--- config.mk ---
export PLATFORM = ihp-sg13g2
export DESIGN_NAME = steer_en_sm
export DESIGN_NICKNAME = d
export VERILOG_FILES = /design/src/rtl/steer_en_sm.sv
export SDC_FILE = /design/constraint.sdc
export NUM_CORES = 1
export LEC_CHECK = 0
export ABC_CLOCK_PERIOD_IN_PS = 6700
export CAP_MARGIN = 20
export CORE_MARGIN = 30
export CORE_UTILIZATION = 35
export DETAILED_ROUTE_END_ITERATION = 8
export DONT_BUFFER_PORTS = 1
export GPL_ROUTABILITY_DRIVEN = 0
export SYNTH_ARGS = -nofsm -noshare
export SYNTH_HDL_FRONTEND = slang
export SYNTH_SLANG_ARGS = --single-unit
--- constraint.sdc ---
create_clock -name clk -period 6.7 [get_ports clk]
set_input_delay 0.67 -clock clk [delete_from_list [all_inputs] [get_ports clk]]
set_output_delay 0.67 -clock clk [all_outputs]
set_load 0.02 [all_outputs]
--- src/rtl/steer_en_sm.sv ---
// Rider-presence and balance FSM: watches the left/right load cells and enables
// steering once a rider has stood balanced for a full balance-timer period.
module steer_en_sm #(
    parameter logic [11:0] MIN_RIDER_WT  = 12'h200,
    parameter logic [11:0] WT_HYSTERESIS = 12'h040,
    parameter bit          FAST_SIM      = 1'b0
) (
    input  logic        clk,
    input  logic        rst_n,
    input  logic [11:0] lft_ld,
    input  logic [11:0] rght_ld,
    output logic        en_steer,
    output logic        rider_off
);

    localparam int TMR_W = FAST_SIM ? 15 : 26;

    typedef enum logic [1:0] {
        IDLE,
        WAIT,
        STEER_EN
    } state_t;

    state_t             state;
    state_t             nxt_state;
    logic [TMR_W-1:0]   tmr;
    logic [TMR_W-1:0]   tmr_nxt;
    logic               tmr_full;

    logic [12:0]        sum;
    logic [11:0]        diff;
    logic [16:0]        sum_x15;
    logic               sum_gt_min;
    logic               sum_lt_min;
    logic               diff_gt_1_4;
    logic               diff_gt_15_16;

    // Thresholds are compared at 14 bits with the hysteresis moved to the sum
    // side of the low compare, so a small MIN_RIDER_WT can never wrap.
    always_comb begin
        sum           = {1'b0, lft_ld} + {1'b0, rght_ld};
        diff          = (lft_ld >= rght_ld) ? (lft_ld - rght_ld) : (rght_ld - lft_ld);
        sum_x15       = ({4'b0000, sum} << 4) - {4'b0000, sum};
        sum_gt_min    = {1'b0, sum} > ({2'b00, MIN_RIDER_WT} + {2'b00, WT_HYSTERESIS});
        sum_lt_min    = ({1'b0, sum} + {2'b00, WT_HYSTERESIS}) < {2'b00, MIN_RIDER_WT};
        diff_gt_1_4   = {diff, 2'b00} > {1'b0, sum};
        diff_gt_15_16 = {1'b0, diff, 4'b0000} > sum_x15;
        tmr_full      = &tmr;
    end

    always_ff @(posedge clk or negedge rst_n) begin
        if (!rst_n) begin
            state <= IDLE;
            tmr   <= '0;
        end else begin
            state <= nxt_state;
            tmr   <= tmr_nxt;
        end
    end

    always_comb begin
        nxt_state = state;
        tmr_nxt   = '0;

        // The timer only runs in WAIT while the rider is balanced; it is
        // dropped back to zero at full count since WAIT is being left anyway.
        if ((state == WAIT) && !diff_gt_1_4 && !tmr_full) begin
            tmr_nxt = tmr + TMR_W'(1);
        end

        case (state)
            IDLE: begin
                if (sum_gt_min) begin
                    nxt_state = WAIT;
                end
            end
            WAIT: begin
                if (sum_lt_min) begin
                    nxt_state = IDLE;
                end else if (diff_gt_1_4) begin
                    nxt_state = WAIT;
                end else if (tmr_full) begin
                    nxt_state = STEER_EN;
                end
            end
            STEER_EN: begin
                if (sum_lt_min) begin
                    nxt_state = IDLE;
                end else if (diff_gt_15_16) begin
                    nxt_state = WAIT;
                end
            end
            default: begin
                nxt_state = IDLE;
            end
        endcase
    end

    assign en_steer  = (state == STEER_EN);
    assign rider_off = (state == IDLE);

endmodule

Yosys cells after proc, flatten, opt, wreduce, memory -nomap -nowiden
Cells that the tools add are included.
W data, S select, Z words.
{ "word_totals": {"reg_bits": 28, "in_bits": 26, "out_inout_bits": 2} }
{ "op_classes": {"n_addsub": 6, "n_lt_le_gt_ge": 5, "n_eq_ne": 5, "mux": 9, "n_reduce_logical": 7} }
{ "ops": {"columns": ["op", "count"], "rows": [
  ["$add A26 B1 Y26 const B", 1],
  ["$mux W26", 1],
  ["$reduce_and A26 Y1", 1],
  ["$sub A12 B12 Y12", 2],
  ["$gt A16 B17 Y1", 1],
  ["$sub A17 B13 Y17", 1],
  ["$add A13 B7 Y14 const B", 1],
  ["$gt A14 B13 Y1", 1],
  ["$lt A14 B10 Y1 const B", 1],
  ["$add A12 B12 Y13", 1],
  ["$gt A13 B10 Y1 const B", 1],
  ["$ge A12 B12 Y1", 1],
  ["$mux W12", 1],
  ["$mux W2", 6],
  ["$pmux W2 S3", 1],
  ["$ne A4 B4 Y1 const B", 1],
  ["$ne A3 B1 Y1 const B", 1],
  ["$reduce_and A3 Y1", 1],
  ["$eq A2 B1 Y1 const B", 1],
  ["$eq A2 B2 Y1 const B", 1],
  ["$logic_and A1 B1 Y1", 2],
  ["$logic_not A1 Y1", 2],
  ["$logic_not A2 Y1", 1],
  ["$ne A2 B1 Y1 const B", 1]
]} }

Depth between registers and ports, before layout
Gate-level depths: netlist of run 1.
{ "logic_depth": {"ltp_word": 7, "depth_mapped": 21, "mapped_depth_nobuf": 15} }

Worst setup path after synthesis of run 1
No wires, ideal clock.
{ "synth_path": {"path_type": "input -> register", "from": "in lft_ld[2]", "to": "reg tmr[15]", "setup_time_ns": 0.121, "t_arrival_ns": 2.934, "t_required_ns": 6.579, "slack_ns": 3.645, "stages": 18, "cell_sequence": "buf_4 -> xnor2_1 -> buf_1 -> and4_1 -> nand3_1 -> nand4_1 -> nand3_1 -> buf_2 -> mux2_1 -> xnor2_1 -> o21ai_1 -> a221oi_1 -> a22oi_1 -> nor4_1 -> o21ai_1 -> or4_1 -> buf_1 -> nor2_1"} }
{ "synth_via": {"elab_chain_cells": 7, "elab_cells_between_ends": 10, "classes_between": "add/sub: 3; order compare: 2; mux: 2; reduce/logical: 3"} }
{ "synth_rtl": {"columns": ["element", "line", "source"], "rows": [
  ["start: declaration", "10", "input logic [11:0] lft_ld,"],
  ["$sub A12 B12 Y12 or $ge A12 B12 Y1 (tied branches)", "42", "diff = (lft_ld >= rght_ld) ? (lft_ld - rght_ld) : (rght_ld - lft_ld);"],
  ["$mux W12", "42", null],
  ["$gt A14 B13 Y1 (*)", "46", "diff_gt_1_4 = {diff, 2'b00} > {1'b0, sum};"],
  ["$logic_not A1 Y1 (*)", "67", "if ((state == WAIT) && !diff_gt_1_4 && !tmr_full) begin"],
  ["$logic_and A1 B1 Y1 (*) (2 in series)", "67", null],
  ["$mux W26 (*)", "67", null],
  ["via tmr_nxt[15]", "27", "logic [TMR_W-1:0] tmr_nxt;"],
  ["end signal: assignment", "57", "tmr <= tmr_nxt;"],
  ["end: declaration", "26", "logic [TMR_W-1:0] tmr;"]
]} }
Mark *: on every way through the listed nets, which the timed path passes. The rest lies on a longest branch.
A chain may end at the register's enable or synchronous reset.

Worst setup path after layout of run 1
{ "layout_path": {"from": "in rght_ld[0]", "to": "reg state[1]"} }
{ "layout_via": {"elab_chain_cells": 6, "elab_cells_between_ends": 19, "classes_between": "add/sub: 5; order compare: 5; eq/ne: 3; mux: 5; reduce/logical: 1"} }
{ "layout_rtl": {"columns": ["element", "line", "source"], "rows": [
  ["start: declaration", "11", "input logic [11:0] rght_ld,"],
  ["branches (longest 6 deep; another with $sub A17 B13 Y17)", null, null],
  ["end signal: assignment", "56", "state <= nxt_state;"],
  ["end: declaration", "24", "state_t state;"]
]} }
Several ways; the timed one is not identified.

==> impl_metrics.json, run 1 <==
{
  "fanout_violations": 0,
  "antenna_found_initial": 0,
  "fin_skew_ps": 1.611,
  "setup_repair_after_global_routing_missed_its_margin": "no",
  "synth.yosys.seq_area_share": 0.1633,
  "timing.reg2reg.worst_path_depth": 15,
  "setup_viol_count_final": 0,
  "top_cell_family_by_delay_on_the_critical_path": "compound AO/OA/AOI/OAI gates",
  "setup_tns_ps": 0,
  "post_synth.cell_area_avg_um2": 11.41,
  "crit_buf_inv": 0,
  "arrival_ps": 3780,
  "fraction_of_final_layout_cells_sized_beyond_drive_strength_1": 0.01879,
  "final_antenna_net_count": 0,
  "min_path_type": "reg -> reg",
  "grt_pass1_wl_mm": 26.43,
  "half_perimeter_wire_length_of_the_detailed_placement_result_mm": 13.35,
  "period_share": 0.5608,
  "drv.max_cap_violation_count": 0,
  "pre_cts_slack_ps": 2872,
  "num_io_pins": 28,
  "critical_path.endpoint_type": "flop",
  "starting_utilization_of_the_core_area": 0.3594,
  "globalRouteOverflowTotal": 0,
  "path_clk_slew_ps": 30,
  "critPathMostFrequentCell": "sg13g2_a221oi_1",
  "drt_iter0_drc": 265,
  "maximum_number_of_pins_on_one_net_before_global_route_repair": 29,
  "yosys_warnings": 1,
  "fp.coreArea_um2": 23370,
  "die_area_um2": 46190,
  "postCtsSetupRepairBufs": 0,
  "drt-pass1-iter-count": 5,
  "final-seq-area_um2": 1372,
  "nWellTaps": 0,
  "finalNonFillerCells": 692,
  "hold_ws_ps": 303.2,
  "wl_per_cell_um": 23.81,
  "worst-path-stages": 14,
  "combined_area_of_the_multi_input_logic_cells_um2": 6269,
  "worst_pin_slew_ps": 644.0,
  "power.leakage_nw": 972.4,
  "place_area_um2": 7898,
  "syn-num-nets": 762,
  "areaGrowthSynthToFinish_pct": -4.558,
  "synth_cell_types": 35,
  "cts_tree": "built",
  "timing.final.ws_setup_ps": 2943,
  "synth-seq-cells": 28,
  "netlist_area_um2": 8399,
  "slew_headroom": 0.7432,
  "post_cts_resized": 0,
  "irDropWorstVdd_uv": 2856,
  "power.density_cell_area_nw_per_um2": 86.70,
  "critical_path.max_stage_delay_ps": 580,
  "critical_path.slowest_cell": "sg13g2_a221oi_1",
  "first_global_vias": 4479,
  "synth_ff_type": "sg13g2_dfrbpq_1",
  "final_common_cell": "sg13g2_nand2_1",
  "rows": 40,
  "setup.worst_path.start_class": "input pin",
  "criticalPathCategory": "in -> reg",
  "die_width_um": 214.9,
  "fin_crit_ps": 3757,
  "numCtsBuffers": 5,
  "track_usage": 0.04655,
  "layout_common_cells": "68 x sg13g2_nand2_1, 67 x sg13g2_o21ai_1, 66 x sg13g2_nor2_1",
  "cts.sinks": 28,
  "hold_depth": 1,
  "ctsHtreeMaxLevel": 2,
  "clock_tree.root_cell": "sg13g2_buf_8",
  "highest_net_fanout_along_the_worst_path": 12,
  "finalCoreUtilization": 0.3430,
  "io_buffer_count": 0,
  "path_cells": "a21o_2 > a221oi_1 > o21ai_1 > a221oi_1 > a221oi_1 > a22oi_1 > o21ai_1 > nand3_1 > nand4_1 > a221oi_1 > nand2_2 > xnor2_1 > a221oi_1 > a21o_1",
  "run_status": "finished clean",
  "drcViolationCount": 0,
  "filler_cell_count": 1618,
  "data_required_time_at_the_worst_endpoint_ps": 6730,
  "design_area_um2": 8016,
  "num_antenna_cells": 0,
  "timing_max_transition_violations_final": 0,
  "placed_cells": 687,
  "wirelength_mm": 16.48,
  "synthesis.instances": 736,
  "cts.hold.buffers_added": 0,
  "die-height_um": 214.9,
  "worst_skew_pair.late_latency_ps": 140,
  "vias": 4775,
  "clock_tree.buffer_depth": 2,
  "design_power_total_mw": 0.6950,
  "nets_final": 720,
  "endpoints_failing_hold": 0,
  "fmax_mhz": 266.1,
  "vias_per_inst": 6.900
}
## power breakdown
part | total, mW | switching, mW | internal (mW)
registers | 0.240 | 0.00460 | 0.236
clock network | 0.0928 | 0.0368 | 0.0551
logic | 0.362 | 0.217 | 0.145
## area by class of cell
cell class,instances,share of cell area
Timing Repair Buffer,13,0.01177
Clock buffer,5,0.01471
Sequential cell,28,0.1711
Inverter,30,0.02037
Multi-Input combinational cell,616,0.7820
## path summary, 6_finish.rpt
| check | from | slack [ps] | to |
|---|---|---|---|
| min in group asynchronous | rst_n | 630 | tmr[11]$_DFF_PN0_ |
| max reg2reg | tmr[0]$_DFF_PN0_ | 3860 | tmr[0]$_DFF_PN0_ |
| min reg2reg | tmr[0]$_DFF_PN0_ | 300 | tmr[0]$_DFF_PN0_ |
| min | tmr[0]$_DFF_PN0_ | 300 | tmr[0]$_DFF_PN0_ |
| max in group asynchronous | rst_n | 6040 | tmr[1]$_DFF_PN0_ |
| max | rght_ld[0] | 2940 | state[1]$_DFFE_PN0P_ |
## Yosys cell counts (11+ instances only)
| cell | n | share of area |
|---|---|---|
| sg13g2_a21o_1 | 21 | 0.032 |
| sg13g2_nor2_1 | 66 | 0.057 |
| sg13g2_dfrbpq_1 | 28 | 0.16 |
| sg13g2_and2_1 | 41 | 0.044 |
| sg13g2_a21oi_1 | 54 | 0.058 |
| sg13g2_buf_1 | 27 | 0.023 |
| sg13g2_nand3_1 | 37 | 0.040 |
| sg13g2_xnor2_1 | 51 | 0.088 |
| sg13g2_xor2_1 | 17 | 0.029 |
| sg13g2_nand2b_1 | 15 | 0.016 |
| sg13g2_buf_2 | 25 | 0.027 |
| sg13g2_o21ai_1 | 67 | 0.072 |
| sg13g2_nor3_1 | 33 | 0.036 |
| sg13g2_a22oi_1 | 13 | 0.017 |
| sg13g2_inv_1 | 30 | 0.019 |
| sg13g2_or2_1 | 15 | 0.016 |
| sg13g2_nand2_1 | 68 | 0.059 |
| sg13g2_nor2b_1 | 20 | 0.022 |
| sg13g2_a221oi_1 | 27 | 0.047 |
| sg13g2_nand4_1 | 13 | 0.017 |
| sg13g2_mux2_1 | 11 | 0.024 |
## worst reg2reg max path, delay by kind of cell, from the launching register on
family | cells | stage delay (ps)
AND/OR/NAND/NOR | 14 | 2330
flip-flops | 1 | 220
buffers and inverters | 1 | 160
## flip-flops by register name, summed over array words and instances, names as in the netlist
name,count
tmr,26
state,2
## kinds of logic (layout without fill, tap and decap cells)
family / Yosys count / in the layout / share of synthesized area
AND/OR/NAND/NOR: 353 / 353 / 0.3757
flip-flops: 28 / 28 / 0.1633
AO/OA/AOI/OAI: 184 / 184 / 0.2294
multiplexers: 11 / 11 / 0.02376
buffers and inverters: 92 / 48 / 0.09031
XOR/XNOR: 68 / 68 / 0.1175
## routing by layer
layer,vias up,GRT usage,routed length [um]
Metal5,-,0,0
Metal4,0,0.0002866,479
Metal3,118,0.07594,7297
Metal2,2162,0.1139,8699
Metal1,2495,-,-
Note: power is estimated with default switching activity, not from simulation.
==> inputs of run 2 (changes only) <==
- ABC_AREA: default -> 1
- ABC_CLOCK_PERIOD_IN_PS: 6700 -> 3350
- clock period: 6.7 -> 3.35 ns (I/O delays scaled with it)
==> run 2 against run 1 <==
Count of clock-buffer cells in the layout is the same. Largest cell class unchanged. Wire length shrank 32%. Combinational power is 32% higher. Sequential power is 100% higher. First-iteration DRC count decreased by 9.8%. Non-clock buffer count down 7. Total power is 57% higher. Die area down 20%. Critical path type unchanged. Clock power increased by 33%. Area after synthesis decreased by 28%. Utilization increased by 1.9 points. Final area decreased by 24%.
==> impl_metrics.json, run 2 <==
{
  "fin_crit_ps": 2866,
  "power.leakage_nw": 685.9,
  "final_antenna_net_count": 0,
  "starting_utilization_of_the_core_area": 0.3600,
  "route.layer.metal2.wl_mm": 6.206,
  "drt_iter0_drc": 239,
  "io_buffer_count": 0,
  "cts.hold.buffers_added": 0,
  "fraction_of_final_layout_cells_sized_beyond_drive_strength_1": 0.1875,
  "irDropWorstVdd_uv": 4361,
  "wl_per_cell_um": 19.55,
  "nets_final": 604,
  "worst_pin_slew_ps": 318.1,
  "fanout_violations": 0,
  "netlist_area_um2": 6085,
  "post_synth.cell_area_avg_um2": 10.68,
  "min_path_type": "in -> async",
  "track_usage": 0.04183,
  "post_cts_resized": 0,
  "setup_viol_count_final": 0,
  "setup.worst_path.start_class": "input pin",
  "largest_registers": "tmr: 26 flops, state: 2 flops",
  "yosys.cell_count.top_type": "sg13g2_nand2_1",
  "synth_cell_types": 28,
  "maximum_number_of_pins_on_one_net_before_global_route_repair": 29,
  "clock_tree.root_cell": "sg13g2_buf_4",
  "cts_tree": "built",
  "setup_tns_ps": 0,
  "fmax_mhz": 348.9,
  "timing.rr.end": "state[0]$_DFFE_PN0P_",
  "highest_net_fanout_along_the_worst_path": 8,
  "critical_path.endpoint_type": "flop",
  "fin_skew_ps": 2.505,
  "timing.final.ws_setup_ps": 483.7,
  "vias_per_inst": 5.932,
  "numCtsBuffers": 5,
  "path_clk_slew_ps": 50,
  "timing.reg2reg.worst_path_depth": 48,
  "setup_repair_after_global_routing_missed_its_margin": "no",
  "data_required_time_at_the_worst_endpoint_ps": 3410,
  "final_common_cell": "sg13g2_nand2_1",
  "period_share": 0.8556,
  "num_antenna_cells": 0,
  "critical_path.max_stage_delay_ps": 210,
  "synth.largest_area_cell": "sg13g2_dfrbpq_1",
  "antenna_found_initial": 0,
  "p_sw_mw": 0.3838,
  "synth-seq-cells": 28,
  "top_register": "tmr",
  "regToRegSetupSlack_ps": 600,
  "synth_common_cells": "109 x sg13g2_nand2_1, 72 x sg13g2_inv_1, 71 x sg13g2_nor2_1",
  "die_area_um2": 36810,
  "synth.yosys.seq_area_share": 0.2254,
  "num_io_pins": 28,
  "yosys_warnings": 1,
  "cellInternalPower_mw": 0.7033,
  "drv.max_cap_violation_count": 0,
  "layout_common_cells": "109 x sg13g2_nand2_1, 72 x sg13g2_inv_1, 71 x sg13g2_nor2_1",
  "timing_max_transition_violations_final": 0,
  "combinationalPowerShare": 0.440,
  "share_seq_of_total_power": 0.447,
  "half_perimeter_wire_length_of_the_detailed_placement_result_mm": 9.654,
  "power.density_cell_area_nw_per_um2": 177.9,
  "die_width_um": 191.9,
  "first_global_vias": 3357,
  "run_status": "finished clean",
  "synth_ff_type": "sg13g2_dfrbpq_1",
  "postCtsSetupRepairBufs": 0,
  "vias": 3417,
  "synthesis.instances": 570,
  "clock_tree.buffer_depth": 2,
  "nWellTaps": 0,
  "design_power_total_mw": 1.088,
  "cts.sinks": 28,
  "rows": 34,
  "ctsHtreeMaxLevel": 2,
  "globalRouteOverflowTotal": 0,
  "worst_skew_pair.late_latency_ps": 200,
  "critical_path.slowest_cell": "sg13g2_xnor2_1",
  "syn-num-nets": 596,
  "pre_cts_slack_ps": 283.8,
  "slew_headroom": 0.8731,
  "wl_metal3_mm": 4.663,
  "endpoints_failing_hold": 0,
  "critPathMostFrequentCell": "sg13g2_nand2_2",
  "yosys.area.top_type_share": 0.2254,
  "arrival_ps": 2930,
  "metal4RoutedLength_um": 391,
  "netlist_top_cells_area": "sg13g2_dfrbpq_1 23%, sg13g2_nand2_1 13%, sg13g2_nand2_2 12%",
  "areaGrowthSynthToFinish_pct": 0.4771,
  "sw_frac_of_total": 0.3528,
  "wirelength_mm": 11.26,
  "grt_pass1_wl_mm": 18.75,
  "criticalPathCategory": "in -> reg",
  "fp.coreArea_um2": 16900,
  "die-height_um": 191.9,
  "drt-pass1-iter-count": 4,
  "r2r_start": "tmr[0]$_DFF_PN0_",
  "power.share.clock": 0.113,
  "drcViolationCount": 0,
  "largest_register_ff_count": 26
}
[run 2: per-layer routing]
metal / global-route usage / part of all wire
Metal5: 0 / 0
Metal4: 0 / 0.035
Metal3: 0.06408 / 0.41
Metal2: 0.1080 / 0.55
[run 2: worst max-delay path by stage]
stage | startpoint | endpoint | slack (ps) | depth (start not counted)
floorplan | rght_ld[2] | tmr[16]$_DFF_PN0_ | 870 | 30
global placement | rght_ld[2] | tmr[5]$_DFF_PN0_ | 340 | 30
detailed placement | rght_ld[2] | tmr[3]$_DFF_PN0_ | 280 | 30
CTS | rght_ld[2] | tmr[6]$_DFF_PN0_ | 480 | 30
global route | rght_ld[2] | tmr[6]$_DFF_PN0_ | 120 | 30
finish | rght_ld[2] | tmr[6]$_DFF_PN0_ | 480 | 30
[run 2: logic make-up after synthesis]
logic type                after synthesis  synth area share
and+or+nand+nor                       357            0.5072
DFF                                    28            0.2254
buffers and inverters                  98            0.1097
xor gates and xnor gates               17           0.04055
AOI/OAI and AO/OA                      70            0.1171
[run 2: worst max-delay path: cells and delay by family]
family / cells / cell delay (ps)
AOI/OAI and AO/OA: 2 / 170
xor gates and xnor gates: 2 / 380
buffers and inverters: 4 / 430
and+or+nand+nor: 22 / 1630
[run 2: final cells by class]
class	count	area, um2
Fill cell	1170	10790
Sequential cell	28	1372
Timing Repair Buffer	6	43.55
Inverter	93	580.6
Clock buffer	5	72.58
Multi-Input combinational cell	444	4046
[run 2: metrics by stage]
stage | utilization | cells | cell area, um2 | hold WS [ps]
finish | 0.3617 | 576 | 6115 | 236.0
global route | 0.3617 | 576 | 6115 | 240.3
CTS | 0.3617 | 576 | 6115 | 244.1
detailed placement | 0.3575 | 571 | 6042 | 277.3
global placement | 0.3575 | 571 | 6042 | 268.4
floorplan | - | 570 | 6086 | 255.3
[run 2: power groups by stage]
stage | registers, mW | logic, mW | clock network [mW]
after floorplan | 0.491 | 0.406 | 0
after global placement | 0.492 | 0.465 | 0
after detailed placement | 0.492 | 0.477 | 0
after CTS | 0.485 | 0.478 | 0.127
after global routing | 0.486 | 0.543 | 0.139
final | 0.486 | 0.479 | 0.123
==> inputs of run 3 (changes only) <==
- CELL_PAD_IN_SITES_DETAIL_PLACEMENT: default -> 0
- CELL_PAD_IN_SITES_GLOBAL_PLACEMENT: default -> 1
- PLACE_DENSITY_LB_ADDON: default -> 0.1
==> run 3 against run 2 <==
Die area stayed put. Final area stayed put. Largest power group unchanged. Total power hardly changed. Via count is 4.7% lower. Register-to-register slack hardly changed. Maximum frequency is 2.0% higher. Count of clock-buffer cells in the layout stayed put. Wire length is 2.4% higher. Sequential share of layout area stayed put. Utilization stayed put. First-iteration DRC count is 38% lower.
==> impl_metrics.json, run 3 (same netlist as run 2, synthesis figures left out) <==
{
  "highest_net_fanout_along_the_worst_path": 8,
  "layout_common_cells": "109 x sg13g2_nand2_1, 72 x sg13g2_inv_1, 71 x sg13g2_nor2_1",
  "worst-path-stages": 29,
  "fraction_of_final_layout_cells_sized_beyond_drive_strength_1": 0.1875,
  "half_perimeter_wire_length_of_the_detailed_placement_result_mm": 9.867,
  "power.leakage_nw": 686.3,
  "critical_path.max_stage_delay_ps": 200,
  "finalNonFillerCells": 576,
  "drt_iter0_drc": 148,
  "path_clk_slew_ps": 50,
  "worstSetupStartpoint": "rght_ld[2]",
  "timing.reg2reg.worst_path_depth": 46,
  "slew_headroom": 0.8802,
  "fp.coreArea_um2": 16900,
  "timing.rr.end": "tmr[3]$_DFF_PN0_",
  "post_cts_resized": 0,
  "final_common_cell": "sg13g2_nand2_1",
  "drcViolationCount": 0,
  "critical_path.endpoint_type": "flop",
  "worst_skew_pair.late_latency_ps": 200,
  "cts_tree": "built",
  "fin_crit_ps": 2811,
  "die-height_um": 191.9,
  "track_usage": 0.04266,
  "vias_per_inst": 5.653,
  "maximum_number_of_pins_on_one_net_before_global_route_repair": 29,
  "pre_cts_slack_ps": 266.3,
  "crit_buf_inv": 3,
  "antenna_found_initial": 0,
  "numCtsBuffers": 5,
  "io_buffer_count": 0,
  "period_share": 0.8392,
  "die_width_um": 191.9,
  "fanout_violations": 0,
  "fmax_mhz": 355.7,
  "wirelength_mm": 11.53,
  "wl_per_cell_um": 20.01,
  "num_io_pins": 28,
  "irDropWorstVdd_uv": 3106,
  "areaGrowthSynthToFinish_pct": 0.4771,
  "cts.hold.buffers_added": 0,
  "first_global_vias": 3317,
  "cts.sinks": 28,
  "crit_end": "tmr[3]$_DFF_PN0_",
  "postCtsSetupRepairBufs": 0,
  "placed_cells": 571,
  "critPathMostFrequentCell": "sg13g2_nand2_2",
  "arrival_ps": 2870,
  "setup.worst_path.start_class": "input pin",
  "drt-pass1-iter-count": 4,
  "setup_tns_ps": 0,
  "regToRegSetupSlack_ps": 590,
  "largest_register_ff_count": 26,
  "drv.max_cap_violation_count": 0,
  "die_area_um2": 36810,
  "min_path_type": "in -> async",
  "num_antenna_cells": 0,
  "wl_metal3_mm": 5.519,
  "grt_pass1_wl_mm": 18.89,
  "largest_registers": "tmr: 26 flops, state: 2 flops",
  "vias": 3256,
  "critical_path.slowest_cell": "sg13g2_xnor2_1",
  "data_required_time_at_the_worst_endpoint_ps": 3410,
  "timing_max_transition_violations_final": 0,
  "rows": 34,
  "power.density_cell_area_nw_per_um2": 178.1,
  "setup_repair_after_global_routing_missed_its_margin": "no",
  "nWellTaps": 0,
  "worst_pin_slew_ps": 300.5,
  "route.layer.metal2.wl_mm": 5.858,
  "nets_final": 604,
  "fin_skew_ps": 3.873,
  "clock_tree.buffer_depth": 2,
  "globalRouteOverflowTotal": 0,
  "endpoints_failing_hold": 0,
  "timing.final.ws_setup_ps": 538.6,
  "criticalPathCategory": "in -> reg",
  "top_cell_family_by_delay_on_the_critical_path": "simple AND/OR/NAND/NOR gates",
  "final_antenna_net_count": 0,
  "ctsHtreeMaxLevel": 2,
  "metal4RoutedLength_um": 148,
  "r2r_start": "tmr[0]$_DFF_PN0_",
  "setup_viol_count_final": 0,
  "starting_utilization_of_the_core_area": 0.3600,
  "clock_tree.root_cell": "sg13g2_buf_4",
  "top_register": "tmr",
  "run_status": "finished clean"
}
==> run 3: per-stage QoR <==
stage	cell area, um2	hold WS (ps)	power (mW)	util
floorplan	6086	255.3	0.8962	-
global route	6115	237.9	1.174	0.3617
finish	6115	237.5	1.089	0.3617
global placement	6042	272.7	0.9736	0.3575
CTS	6115	245.9	1.099	0.3617
detailed placement	6042	276.1	0.9746	0.3575
==> run 3: area by class of cell <==
class | instances | area (um2)
Fill cell | 1179 | 10790
Inverter | 93 | 580.6
Clock buffer | 5 | 72.58
Sequential cell | 28 | 1372
Timing Repair Buffer | 6 | 43.55
Multi-Input combinational cell | 444 | 4046
==> run 3: worst min path at each step <==
stage / cells after the start / endpoint / slack [ps] / startpoint
finish: 0 / tmr[13]$_DFF_PN0_ / 240 / rst_n
global route: 0 / tmr[13]$_DFF_PN0_ / 240 / rst_n
global placement: 1 / tmr[0]$_DFF_PN0_ / 270 / tmr[0]$_DFF_PN0_
detailed placement: 1 / tmr[0]$_DFF_PN0_ / 280 / tmr[0]$_DFF_PN0_
CTS: 0 / tmr[13]$_DFF_PN0_ / 250 / rst_n
floorplan: 1 / tmr[0]$_DFF_PN0_ / 260 / tmr[0]$_DFF_PN0_
==> run 3: power breakdown <==
part | switching, mW | internal, mW
sequential | 0.00942 | 0.477
clock | 0.0670 | 0.0552
combinational | 0.309 | 0.170
total | 0.386 | 0.702
==> run 3: metal layers <==
metal | vias up | global-route usage | part of all wire
Metal1 | 1821 | - | -
Metal4 | 0 | 0 | 0.013
Metal2 | 1411 | 0.09834 | 0.51
Metal3 | 24 | 0.07457 | 0.48
Metal5 | - | 0 | 0
